`config.mk`:
```
export PLATFORM = ihp-sg13g2
export DESIGN_NAME = fmul_result_queue_flat
export DESIGN_NICKNAME = d
export VERILOG_FILES = /design/src/rtl/fmul_result_queue_if.sv /design/src/rtl/fmul_result_queue.sv /design/src/flat_wrapper.sv
export SDC_FILE = /design/constraint.sdc
export NUM_CORES = 1
export LEC_CHECK = 0
export BUFFER_PORTS_ARGS = -buffer_cell sg13g2_buf_2
export CAP_MARGIN = 5
export CORE_ASPECT_RATIO = 0.75
export CORE_MARGIN = 25
export CORE_UTILIZATION = 36
export CTS_CLUSTER_SIZE = 7
export DETAILED_ROUTE_END_ITERATION = 10
export GPL_TIMING_DRIVEN = 0
export PLACE_DENSITY_LB_ADDON = 0.05
export REMOVE_ABC_BUFFERS = 1
export SYNTH_ARGS = -nofsm -noshare
export SYNTH_HDL_FRONTEND = slang
export SYNTH_SLANG_ARGS = --single-unit
```
`constraint.sdc`:
```
create_clock -name clk -period 2.7 [get_ports clk]
set_clock_uncertainty 0.1 [all_clocks]
set_input_delay 0 -clock clk [delete_from_list [all_inputs] [get_ports clk]]
set_output_delay 0 -clock clk [all_outputs]
set_load 0.02 [all_outputs]
```
`src/rtl/fmul_result_queue_if.sv`:
```
// Valid/ready handshake bundle between the FP multiplier, the result queue and the writeback consumer.
interface fmul_result_queue_if #(
  parameter int WIDTH   = 32,
  parameter int FLAGS_W = 5
);
  logic               in_valid;
  logic               in_ready;
  logic [WIDTH-1:0]   in_r;
  logic [FLAGS_W-1:0] in_flags;
  logic               out_valid;
  logic               out_ready;
  logic [WIDTH-1:0]   out_r;
  logic [FLAGS_W-1:0] out_flags;

  modport master (
    output in_valid, in_r, in_flags, out_ready,
    input  in_ready, out_valid, out_r, out_flags
  );

  modport slave (
    input  in_valid, in_r, in_flags, out_ready,
    output in_ready, out_valid, out_r, out_flags
  );
endinterface

```
`src/rtl/fmul_result_queue.sv`:
```
// Result FIFO behind the FP multiplier with sticky exception-flag accumulation.
// Optional level interrupt on masked sticky flags when FMUL_FLAG_IRQ_EN is defined.
module fmul_result_queue #(
  parameter int WIDTH   = 32,
  parameter int FLAGS_W = 5,
  parameter int DEPTH   = 4
) (
  input  logic                     clk,
  input  logic                     rst,
  fmul_result_queue_if.slave       q,
  output logic [FLAGS_W-1:0]       fflags_o,
  input  logic                     fflags_clr_i,
`ifdef FMUL_FLAG_IRQ_EN
  input  logic [FLAGS_W-1:0]       irq_mask_i,
  output logic                     irq_o,
`endif
  output logic [$clog2(DEPTH):0]   count_o
);

  localparam int PW = $clog2(DEPTH);
  localparam int CW = PW + 1;
  localparam logic [CW-1:0] FULL_CNT = CW'(DEPTH);

  logic [WIDTH+FLAGS_W-1:0] mem_q [DEPTH];
  logic [PW-1:0]            wr_ptr_q, wr_ptr_d;
  logic [PW-1:0]            rd_ptr_q, rd_ptr_d;
  logic [CW-1:0]            count_q, count_d;
  logic [FLAGS_W-1:0]       fflags_q, fflags_d;
  logic                     push_s, pop_s;

  // in_ready looks only at registered occupancy, so a full queue never accepts even while popping
  assign q.in_ready  = ~rst & (count_q != FULL_CNT);
  assign q.out_valid = (count_q != {CW{1'b0}});
  assign push_s      = q.in_valid & q.in_ready;
  assign pop_s       = q.out_valid & q.out_ready;
  assign count_o     = count_q;
  assign fflags_o    = fflags_q;

  // Head word/flags, forced to zero when empty
  always_comb begin
    q.out_r     = {WIDTH{1'b0}};
    q.out_flags = {FLAGS_W{1'b0}};
    if (q.out_valid) begin
      q.out_r     = mem_q[rd_ptr_q][WIDTH+FLAGS_W-1:FLAGS_W];
      q.out_flags = mem_q[rd_ptr_q][FLAGS_W-1:0];
    end else begin
      q.out_r     = {WIDTH{1'b0}};
      q.out_flags = {FLAGS_W{1'b0}};
    end
  end

  // Pointer, occupancy and sticky-flag next state
  always_comb begin
    wr_ptr_d = wr_ptr_q;
    rd_ptr_d = rd_ptr_q;
    count_d  = count_q;
    fflags_d = fflags_q;
    if (push_s) begin
      wr_ptr_d = wr_ptr_q + PW'(1);
    end else begin
      wr_ptr_d = wr_ptr_q;
    end
    if (pop_s) begin
      rd_ptr_d = rd_ptr_q + PW'(1);
    end else begin
      rd_ptr_d = rd_ptr_q;
    end
    case ({push_s, pop_s})
      2'b10:   count_d = count_q + CW'(1);
      2'b01:   count_d = count_q - CW'(1);
      default: count_d = count_q;
    endcase
    case ({fflags_clr_i, push_s})
      2'b11:   fflags_d = q.in_flags;
      2'b10:   fflags_d = {FLAGS_W{1'b0}};
      2'b01:   fflags_d = fflags_q | q.in_flags;
      default: fflags_d = fflags_q;
    endcase
  end

  // Control state registers
  always_ff @(posedge clk or posedge rst) begin
    if (rst) begin
      wr_ptr_q <= {PW{1'b0}};
      rd_ptr_q <= {PW{1'b0}};
      count_q  <= {CW{1'b0}};
      fflags_q <= {FLAGS_W{1'b0}};
    end else begin
      wr_ptr_q <= wr_ptr_d;
      rd_ptr_q <= rd_ptr_d;
      count_q  <= count_d;
      fflags_q <= fflags_d;
    end
  end

  // Storage array, deliberately not reset
  always_ff @(posedge clk) begin
    if (push_s) begin
      mem_q[wr_ptr_q] <= {q.in_r, q.in_flags};
    end
  end

`ifdef FMUL_FLAG_IRQ_EN
  logic irq_q;

  // Level interrupt tracks the flags being written this cycle, not the stale ones
  always_ff @(posedge clk or posedge rst) begin
    if (rst) begin
      irq_q <= 1'b0;
    end else begin
      irq_q <= |(fflags_d & irq_mask_i);
    end
  end

  assign irq_o = irq_q;
`endif

endmodule

```
`src/flat_wrapper.sv`:
```
// flat-port wrapper written by rule: the top's interface ports become plain ports
module fmul_result_queue_flat 
#(
  parameter int WIDTH   = 32,
  parameter int FLAGS_W = 5,
  parameter int DEPTH   = 4
)
  (clk, rst, fflags_o, fflags_clr_i, count_o, q_in_valid, q_in_r, q_in_flags, q_out_ready, q_in_ready, q_out_valid, q_out_r, q_out_flags);
  fmul_result_queue_if #(.WIDTH(WIDTH), .FLAGS_W(FLAGS_W)) q_i ();
  input  logic clk;
  input  logic rst;
  output logic [FLAGS_W-1:0] fflags_o;
  input  logic fflags_clr_i;
  output logic [$clog2(DEPTH):0] count_o;
  input wire logic [$bits(q_i.in_valid)-1:0] q_in_valid;
  input wire logic [$bits(q_i.in_r)-1:0] q_in_r;
  input wire logic [$bits(q_i.in_flags)-1:0] q_in_flags;
  input wire logic [$bits(q_i.out_ready)-1:0] q_out_ready;
  output wire logic [$bits(q_i.in_ready)-1:0] q_in_ready;
  output wire logic [$bits(q_i.out_valid)-1:0] q_out_valid;
  output wire logic [$bits(q_i.out_r)-1:0] q_out_r;
  output wire logic [$bits(q_i.out_flags)-1:0] q_out_flags;
  assign q_i.in_valid = q_in_valid;
  assign q_i.in_r = q_in_r;
  assign q_i.in_flags = q_in_flags;
  assign q_i.out_ready = q_out_ready;
  assign q_in_ready = q_i.in_ready;
  assign q_out_valid = q_i.out_valid;
  assign q_out_r = q_i.out_r;
  assign q_out_flags = q_i.out_flags;
  fmul_result_queue #(.WIDTH(WIDTH), .FLAGS_W(FLAGS_W), .DEPTH(DEPTH)) u_core (.clk(clk), .rst(rst), .q(q_i), .fflags_o(fflags_o), .fflags_clr_i(fflags_clr_i), .count_o(count_o));
endmodule
```
Word level (Yosys, flattened, before mapping)

Memory sizes are Yosys's and may differ from the RTL's.
Cells that the tools add are included.

$add $sub $neg: 4
Equality and inequality tests: 6
Mux-type cells: 6
Bitwise logic cells: 5
Reduce and logical (&&, ||, !) cells: 3

Operators with widths:

| kind                                                | count |
|---|---|
| two-way mux 32 bit                                  | 1 |
| case mux 5 bit (3 select lines)                     | 1 |
| equality test 2 bit, second input constant          | 3 |
| case mux 3 bit (2 select lines)                     | 1 |
| nonzero test 3 bit                                  | 2 |
| two-way mux 5 bit                                   | 1 |
| OR 5 bit                                            | 1 |
| adder 2 x 1 -> 2 bit, second input constant         | 2 |
| equality test 2 x 1 -> 1 bit, second input constant | 2 |
| adder 3 x 1 -> 3 bit, second input constant         | 1 |
| bitwise AND 1 bit                                   | 3 |
| != test 3 bit, second input constant                | 1 |
| subtractor 3 x 1 -> 3 bit, second input constant    | 1 |
| two-way mux 1 bit                                   | 2 |
| nonzero test 2 bit                                  | 1 |
| inverter 1 bit                                      | 1 |

Register bits after elaboration: 12
Memory bits (writable): 148
Bits of input ports: 42
Output and inout bits: 47
Logic and storage cells: 29
Memories: 1

Memories:

| memory       | depth | bits a word | read ports | clocked after memory_dff | write ports | line                    | RTL |
|---|---|---|---|---|---|---|---|
| u_core.mem_q | 4     | 37          | 1          | 0                        | 1           | fmul_result_queue.sv:24 | `logic [WIDTH+FLAGS_W-1:0] mem_q [DEPTH];` |

Longest topological paths before layout

Gate-level depths: netlist (run 1).

Word-level depth: 5
Depth in mapped cells: 7
Mapped depth without buffers: 4

Worst setup path after synthesis (run 1)

OpenSTA, ideal clock, no wires.

Path kind: reg2reg
Start point: register u_core.count_q[0] (netlist: u_core.count_o[0])
End point: memory u_core.mem_q[0][0] in the netlist's numbering
Library setup time: 0.122 ns
Arrival: 1.055 ns
Required time: 2.478 ns
Path slack: 1.423 ns
Stages on the path, launching flop included: 8
Path buffers: 3
Clock period less this slack: 1.277 ns
Cell sequence: dfrbpq_1 > buf_4 > nor2_2 > and2_1 > nor4_1 > buf_4 > buf_8 > mux2_1

Longest elaborated chain between the ends: 5

Ends and longest elaborated chain:

| what                                    | line                    | RTL |
|---|---|---|
| from (decl)                             | fmul_result_queue.sv:27 | `logic [CW-1:0] count_q, count_d;` |
| from (signal assigned)                  | fmul_result_queue.sv:86 | `count_q <= {CW{1'b0}};` |
| from (signal assigned)                  | fmul_result_queue.sv:91 | `count_q <= count_d;` |
| != test 3 bit                           | fmul_result_queue.sv:32 | `assign q.in_ready = ~rst & (count_q != FULL_CNT);` |
| bitwise AND 1 bit                       | fmul_result_queue.sv:32 |  |
| bitwise AND 1 bit                       | fmul_result_queue.sv:34 | `assign push_s = q.in_valid & q.in_ready;` |
| two-way mux 1 bit                       | fmul_result_queue.sv:98 | `if (push_s) begin` |
| two-way mux 1 bit (not written as such) | fmul_result_queue.sv:99 | `mem_q[wr_ptr_q] <= {q.in_r, q.in_flags};` |
| to (decl)                               | fmul_result_queue.sv:24 |  |

Every way passes these cells.

Final worst setup path (run 1)

Start point: input rst
End point: memory u_core.mem_q[2][19] in the netlist's numbering

Longest elaborated chain between the ends: 5

Ends and longest elaborated chain:

| what                                    | line                    | RTL |
|---|---|---|
| from (decl)                             | flat_wrapper.sv:11      | `input logic rst;` |
| inverter 1 bit                          | fmul_result_queue.sv:32 |  |
| bitwise AND 1 bit                       | fmul_result_queue.sv:32 |  |
| bitwise AND 1 bit                       | fmul_result_queue.sv:34 |  |
| two-way mux 1 bit                       | fmul_result_queue.sv:98 |  |
| two-way mux 1 bit (not written as such) | fmul_result_queue.sv:99 |  |

Every way passes these cells.

==> metrics.json, run 1 <==
{
  "wl_metal4_um": 55,
  "floorplan.die.height_um": 216.3,
  "dp.final_hpwl_um": 18690,
  "min_period_over_period": 0.8018,
  "rsz_0062_raised_after_global_routing": "false",
  "final_antenna_net_count": 0,
  "timing.critical_path.arrival_ps": 2310,
  "synth_area_per_cell_um2": 28.61,
  "area_growth_syn_to_layout_pct": 29.52,
  "yosysWarnings": 1,
  "layout.cells.most_common": "sg13g2_dfrbpq_1",
  "core_area_um2": 35970,
  "post_synth_main_area_contributors": "sg13g2_dfrbpq_1, sg13g2_mux2_1, sg13g2_mux4_1",
  "port-buffer-count": 88,
  "pre_cts_setup_slack_ps": 508.4,
  "worst_setup_hold_path_clk_slew_ps": 30,
  "most_frequent_cells_in_the_layout": "sg13g2_dfrbpq_1, sg13g2_tiehi, sg13g2_mux2_1, sg13g2_buf_2, sg13g2_dlygate4sd3_1",
  "starting_density_of_the_core": 0.3691,
  "routed_wirelength_um": 25740,
  "power_frac_comb": 0.290,
  "drt-vias-per-instance": 5.600,
  "route.vias.total": 4514,
  "cellPowerDensity_nw_per_um2": 630.1,
  "synth-seq-area-share": 0.5904,
  "grt_antenna_before_repair": 0,
  "internal-power_w": 0.008377,
  "synthesis.area_um2": 13280,
  "cts_buffer_depth": 3,
  "switching_share": 0.2267,
  "ir_worst_vdd_mv": 8.139,
  "critPathMaxFanout": 8,
  "antenna-diode-count": 0,
  "setup.worst_path.end_class": "register",
  "holdCritPathClass": "input port to register",
  "pins_over_their_fanout_limit": 1,
  "drive_gt1_frac": 0.1824,
  "worst_slew_margin_rel": 0.7876,
  "clock_tree_from_tritoncts": "done",
  "timing.setup.critical_path_class": "input port to register",
  "floorplan.rows": 43,
  "via_count_of_the_first_global_routing_pass": 5088,
  "hold_buffers": 46,
  "initialDrtViolationCount": 176,
  "die_area_um2": 58780,
  "fmaxAchievable_ghz": 0.4619,
  "globalRouteTotalUtil": 0.05883,
  "place.detailed.instances": 711,
  "htreeDepth": 5,
  "cap_violations": 0,
  "synthDominantAreaCellType": "sg13g2_dfrbpq_1",
  "total_power_w": 0.01083,
  "fin_cells": 806,
  "setup_violations": 0,
  "clock-root-buffer": "sg13g2_buf_8",
  "drc": 0,
  "worst-endpoint-required_ps": 2850,
  "worst_setup_path_start_kind": "input port",
  "detail_route.wirelength.metal2_um": 14010,
  "power.share.sequential": 0.475,
  "finish.utilization": 0.4781,
  "cts-resized-gates": 0,
  "clkPwrFrac": 0.235,
  "power.switching_w": 0.002456,
  "max_layer_used": "Metal4",
  "fin_tns_setup_ps": 0,
  "floorplan.tapcells": 0,
  "status": "complete, but fails checks",
  "clk_latency_ps": 370,
  "final_nets": 850,
  "dieWidth_um": 271.7,
  "place.gp.congestion": 0.4868,
  "global_route_wire_length_before_repair_um": 38920,
  "final-max-slew-violation-count": 0,
  "total_leakage_power_nw": 1307,
  "max_slew.worst_pin.slew_ps": 532.6,
  "netlist-cell-type-count": 30,
  "post_synth_inst_count": 464,
  "cts_made_buffers": 49,
  "synth.top_cell.area_share": 0.5904,
  "postCtsSetupBuffers": 0,
  "ys_seq_elements": 160,
  "hold_viol": 0,
  "min_period_ps": 2165,
  "postLayoutSetupSlackWorst_ps": 535.2,
  "global_route.overflow_total": 0,
  "violations": "max-fanout violations",
  "dr_wl_metal3_um": 11670,
  "i_o_pins": 89,
  "drt-pass1-iter-count": 4,
  "route.detailed.wl_per_inst_um": 31.93,
  "clock_sink_count": 160,
  "grt_start_max_net_pins": 17
}
## sequential cells by signal, summed over array words and instances (netlist names)
register,count
u_core.rd_ptr_q,2
u_core.fflags_o,5
u_core.count_o,3
u_core.wr_ptr_q,2
u_core.mem_q,148
## path summary, 6_finish.rpt
path | from | endpoint | slack (ps) | cells after the start
worst max-delay path | rst | u_core.mem_q[2][19] | 540 | 10
worst min-delay path | q_in_r[4] | u_core.mem_q[0][9] | 110 | 3
worst max register to register | u_core.count_o[0] | u_core.mem_q[1][1] | 550 | 7
worst min register to register | u_core.mem_q[3][29] | u_core.mem_q[3][29] | 210 | 1
max in group asynchronous | rst | u_core.fflags_o[4] | 2050 | 4
min in group asynchronous | rst | u_core.count_o[1] | 290 | 4
## logic make-up (layout without fill, tap and decap cells)
| kind of cell | count (synthesis) | after routing | synth area share |
|---|---|---|---|
| muxes | 185 | 185 | 0.3094 |
| other | 1 | 148 | 0.0005467 |
| and+or+nand+nor | 59 | 59 | 0.04100 |
| DFF | 160 | 160 | 0.5904 |
| AOI/OAI and AO/OA | 12 | 12 | 0.009689 |
| xor gates and xnor gates | 5 | 5 | 0.005467 |
| buffers and inverters | 42 | 237 | 0.04346 |
## synth_stat cells (all sizes together)
master / count
nor2b: 39
nand2b: 4
buf: 33
xnor2: 4
mux2: 148
and2: 1
nand2: 3
o21ai: 1
nand4: 1
a221oi: 1
xor2: 1
a21oi: 5
tiehi: 1
nor4: 2
and4: 1
nor3: 2
dfrbpq: 160
a22oi: 5
mux4: 37
nand3: 3
inv: 9
nor2: 3
## power groups by stage
| stage | logic (W) | clock network (W) | registers, W |
|---|---|---|---|
| floorplan | 0.00230 | 0 | 0.00520 |
| global placement | 0.00327 | 0 | 0.00539 |
| detailed placement | 0.00316 | 0 | 0.00519 |
| CTS | 0.00323 | 0.00258 | 0.00516 |
| global route | 0.00341 | 0.00269 | 0.00524 |
| finish | 0.00314 | 0.00255 | 0.00515 |
## stage by stage
| stage | instance area, um2 | hold slack, ps |
|---|---|---|
| 2_1_floorplan | 13810 | -41.53 |
| 3_3_place_gp | 14610 | 103.3 |
| 3_5_place_dp | 14940 | 113.9 |
| 4_1_cts | 17200 | 84.19 |
| 5_1_grt | 17200 | 81.77 |
| 6_report | 17200 | 111.0 |
## layout make-up
class                           instances  area (um2)
Inverter                                9       48.99
Tie cell                              148        1074
Timing Repair Buffer                  179        1876
Fill cell                            1985       18770
Clock buffer                           49        1504
Sequential cell                       160        7838
Multi-Input combinational cell        261        4854
## worst max-delay path, stage by stage
cell and delay [ps]:
sg13g2_dlygate4sd3_1 370, sg13g2_buf_2 90, sg13g2_nand2b_2 120, sg13g2_dlygate4sd3_1 450, sg13g2_a21oi_2 220, sg13g2_nand3_1 140
sg13g2_buf_1 190, sg13g2_buf_1 250, sg13g2_buf_1 280, sg13g2_mux2_1 200
## routing by layer
metal,up-vias,GRT usage
Metal1,2406,-
Metal3,16,0.09960
Metal5,-,0
Metal4,0,0
Metal2,2092,0.1392
No activity file was read; power rests on OpenSTA's default activity.
==> run 2: changes to the inputs <==
==> constraint.sdc (replaced) <==
create_clock -name clk -period 1.84 [get_ports clk]
set_clock_uncertainty 0.1 [all_clocks]
set_input_delay 0 -clock clk [delete_from_list [all_inputs] [get_ports clk]]
set_output_delay 0 -clock clk [all_outputs]
set_load 0.02 [all_outputs]
==> metrics.json, run 2 (synthesis results as in run 1) <==
{
  "final-max-slew-violation-count": {"value": 0, "change": "unchanged"},
  "antenna-diode-count": {"value": 0, "change": "unchanged"},
  "worst_setup_hold_path_clk_slew": {"value": 30, "unit": "ps", "change": "about the same"},
  "internal-power": {"value": 0.01233, "unit": "W", "change": "+47%"},
  "detail_route.wirelength.metal2": {"value": 14070, "unit": "um", "change": "+0.43%"},
  "max_layer_used": "Metal4",
  "max_slew.worst_pin.slew": {"value": 329.9, "unit": "ps", "change": "-202.7 ps"},
  "fmaxAchievable_ghz": 0.5918,
  "floorplan.die.height": {"value": 216.3, "unit": "um", "change": "unchanged"},
  "cellPowerDensity": {"value": 920.8, "unit": "nW/um2", "change": "+46%"},
  "min_period_ps": 1690,
  "clock-root-buffer": "sg13g2_buf_8",
  "most_frequent_cells_in_the_layout": "sg13g2_dfrbpq_1, sg13g2_tiehi, sg13g2_mux2_1, sg13g2_buf_2, sg13g2_dlygate4sd3_1",
  "clkPwrFrac": {"value": 0.235, "change": "about the same"},
  "layout.cells.most_common": "sg13g2_dfrbpq_1",
  "cts_buffer_depth": {"value": 3, "change": "unchanged"},
  "worst_setup_path_start_kind": "register",
  "power_frac_comb": {"value": 0.292, "change": "+0.002"},
  "routed_wirelength": {"value": 25880, "unit": "um", "change": "+0.53%"},
  "finish.utilization": {"value": 0.4814, "change": "+0.003279"},
  "drt-vias-per-instance": {"value": 5.613, "change": "+0.23%"},
  "cap_violations": {"value": 0, "change": "unchanged"},
  "path_cells": "buf_1, buf_4, mux4_1, nor2b_1, buf_2",
  "globalRouteTotalUtil": {"value": 0.05876, "change": "-0.00006468"},
  "critPathSlowestCell": "sg13g2_buf_1",
  "place.gp.congestion": {"value": 0.4868, "change": "unchanged"},
  "grt_antenna_before_repair": {"value": 0, "change": "unchanged"},
  "clock_sink_count": {"value": 160, "change": "unchanged"},
  "status": "complete, but fails checks",
  "die_area": {"value": 58780, "unit": "um2", "change": "unchanged"},
  "dr_wl_metal3": {"value": 11710, "unit": "um", "change": "+0.34%"},
  "drc": {"value": 0, "change": "unchanged"},
  "setup.worst_path.end_class": "output pin",
  "total_leakage_power": {"value": 1303, "unit": "nW", "change": "-0.32%"},
  "global_route_wire_length_before_repair": {"value": 38870, "unit": "um", "change": "-0.15%"},
  "htreeDepth": {"value": 5, "change": "unchanged"},
  "ir_worst_vdd": {"value": 11.95, "unit": "mV", "change": "+47%"},
  "hold_viol": {"value": 0, "change": "unchanged"},
  "switching_share": {"value": 0.2264, "change": "-0.0003338"},
  "holdCritPathClass": "input port to register",
  "initialDrtViolationCount": {"value": 204, "change": "+16%"},
  "largest_register_ffs": {"value": 148, "change": "unchanged"},
  "starting_density_of_the_core": {"value": 0.3691, "change": "unchanged"},
  "fin_tns_setup": {"value": 0, "unit": "ps", "change": "unchanged"},
  "final_nets": {"value": 851, "change": "+0.12%"},
  "worst_slew_margin_rel": {"value": 0.8684, "change": "+0.08084"},
  "core_area": {"value": 35970, "unit": "um2", "change": "unchanged"},
  "route.vias.total": {"value": 4530, "change": "+0.35%"},
  "crit_path_max_incr_delay": {"value": 280, "unit": "ps", "change": "-170 ps"},
  "clk_latency": {"value": 370, "unit": "ps", "change": "about the same"},
  "cts_made_buffers": {"value": 49, "change": "unchanged"},
  "worst-endpoint-required": {"value": 1740, "unit": "ps", "change": "-1110 ps"},
  "critPathMaxFanout": {"value": 8, "change": "unchanged"},
  "violations": "max-fanout violations",
  "timing.setup.critical_path_class": "register to output pin",
  "dp.final_hpwl": {"value": 18690, "unit": "um", "change": "unchanged"},
  "area_growth_syn_to_layout_pct": 30.41,
  "top_register": "u_core.mem_q",
  "clock_tree_from_tritoncts": "done",
  "power.share.sequential": {"value": 0.474, "change": "about the same"},
  "wl_metal4": {"value": 92, "unit": "um", "change": "+67%"},
  "rsz_0062_raised_after_global_routing": "false",
  "timing.critical_path.arrival": {"value": 1590, "unit": "ps", "change": "-720 ps"},
  "power.switching": {"value": 0.003608, "unit": "W", "change": "+47%"},
  "grt_start_max_net_pins": {"value": 17, "change": "unchanged"},
  "setup_violations": {"value": 0, "change": "unchanged"},
  "min_period_over_period": 0.9183,
  "pins_over_their_fanout_limit": {"value": 1, "change": "unchanged"},
  "final_antenna_net_count": {"value": 0, "change": "unchanged"},
  "floorplan.rows": {"value": 43, "change": "unchanged"},
  "floorplan.tapcells": {"value": 0, "change": "unchanged"},
  "port-buffer-count": {"value": 88, "change": "unchanged"},
  "drt-pass1-iter-count": {"value": 4, "change": "unchanged"},
  "route.detailed.wl_per_inst": {"value": 32.06, "unit": "um", "change": "+0.41%"},
  "i_o_pins": {"value": 89, "change": "unchanged"},
  "global_route.overflow_total": {"value": 0, "change": "unchanged"},
  "via_count_of_the_first_global_routing_pass": {"value": 5092, "change": "+0.079%"},
  "drive_gt1_frac": {"value": 0.2181, "change": "+0.03571"},
  "dieWidth": {"value": 271.7, "unit": "um", "change": "unchanged"}
}
## run 2: cell count changes in the layout (fill, tap and decap cells not counted), sizes merged
cell         change
dlygate4sd3      -1
buf              +2
## run 2: routing by layer
| layer | vias up | track usage |
|---|---|---|
| Metal1 | 2403 | - |
| Metal2 | 2099 | 0.1389 |
| Metal3 | 28 | 0.09960 |
| Metal4 | 0 | 0 |
| Metal5 | - | 0 |
## run 2: cell type report
type                            instances  area, um2
Clock buffer                           49       1504
Inverter                                9      48.99
Fill cell                            1974      18650
Sequential cell                       160       7838
Timing Repair Buffer                  180       1972
Multi-Input combinational cell        261       4875
Tie cell                              148       1074
## run 2: power groups by stage
stage / Clock [W] / Sequential [W] / Combinational, W
floorplan: 0 / 0.00764 / 0.00337
global placement: 0 / 0.00791 / 0.00463
detailed placement: 0 / 0.00761 / 0.00464
CTS: 0.00379 / 0.00757 / 0.00475
global route: 0.00394 / 0.00770 / 0.00505
finish: 0.00374 / 0.00755 / 0.00465
## run 2: path summary, 6_finish.rpt
path | slack, ps | cells after the start | to | startpoint
min reg2reg | 210 | 1 | u_core.mem_q[3][15] | u_core.mem_q[3][15]
max in group asynchronous | 1190 | 4 | u_core.wr_ptr_q[1] | rst
max | 150 | 5 | q_out_r[8] | u_core.rd_ptr_q[0]
min in group asynchronous | 290 | 4 | u_core.count_o[1] | rst
max reg2reg | 160 | 8 | u_core.mem_q[0][25] | u_core.count_o[0]
min | 110 | 3 | u_core.mem_q[0][15] | q_in_r[10]
## run 2: what timing repair did
item                                   4_1_cts  5_1_grt
resized for setup                           22       13
endpoints found under the hold margin      164        0
pin swaps                                    0        2
setup buffers                                0        3
hold buffers                                45        0
setup endpoints to repair                  103       81
## run 2: critical path, delay by kind of cell, from the launching register on
family / cells / cell delay [ps]
simple gates: 1 / 150
flops: 1 / 180
buf+inv: 3 / 700
mux: 1 / 190
## run 2: stage by stage
step / setup slack, ps / hold slack [ps] / cell area (um2) / instances / power (W)
after floorplan: -1628 / -41.53 / 13810 / 578 / 0.01101
after global placement: -3922 / 103.3 / 14610 / 666 / 0.01254
after detailed placement: -351.6 / 113.9 / 14940 / 711 / 0.01225
after CTS: 6.121 / 84.19 / 17230 / 805 / 0.01611
after global routing: 7.388 / 80.73 / 17310 / 807 / 0.01669
final: 150.3 / 112.9 / 17310 / 807 / 0.01594
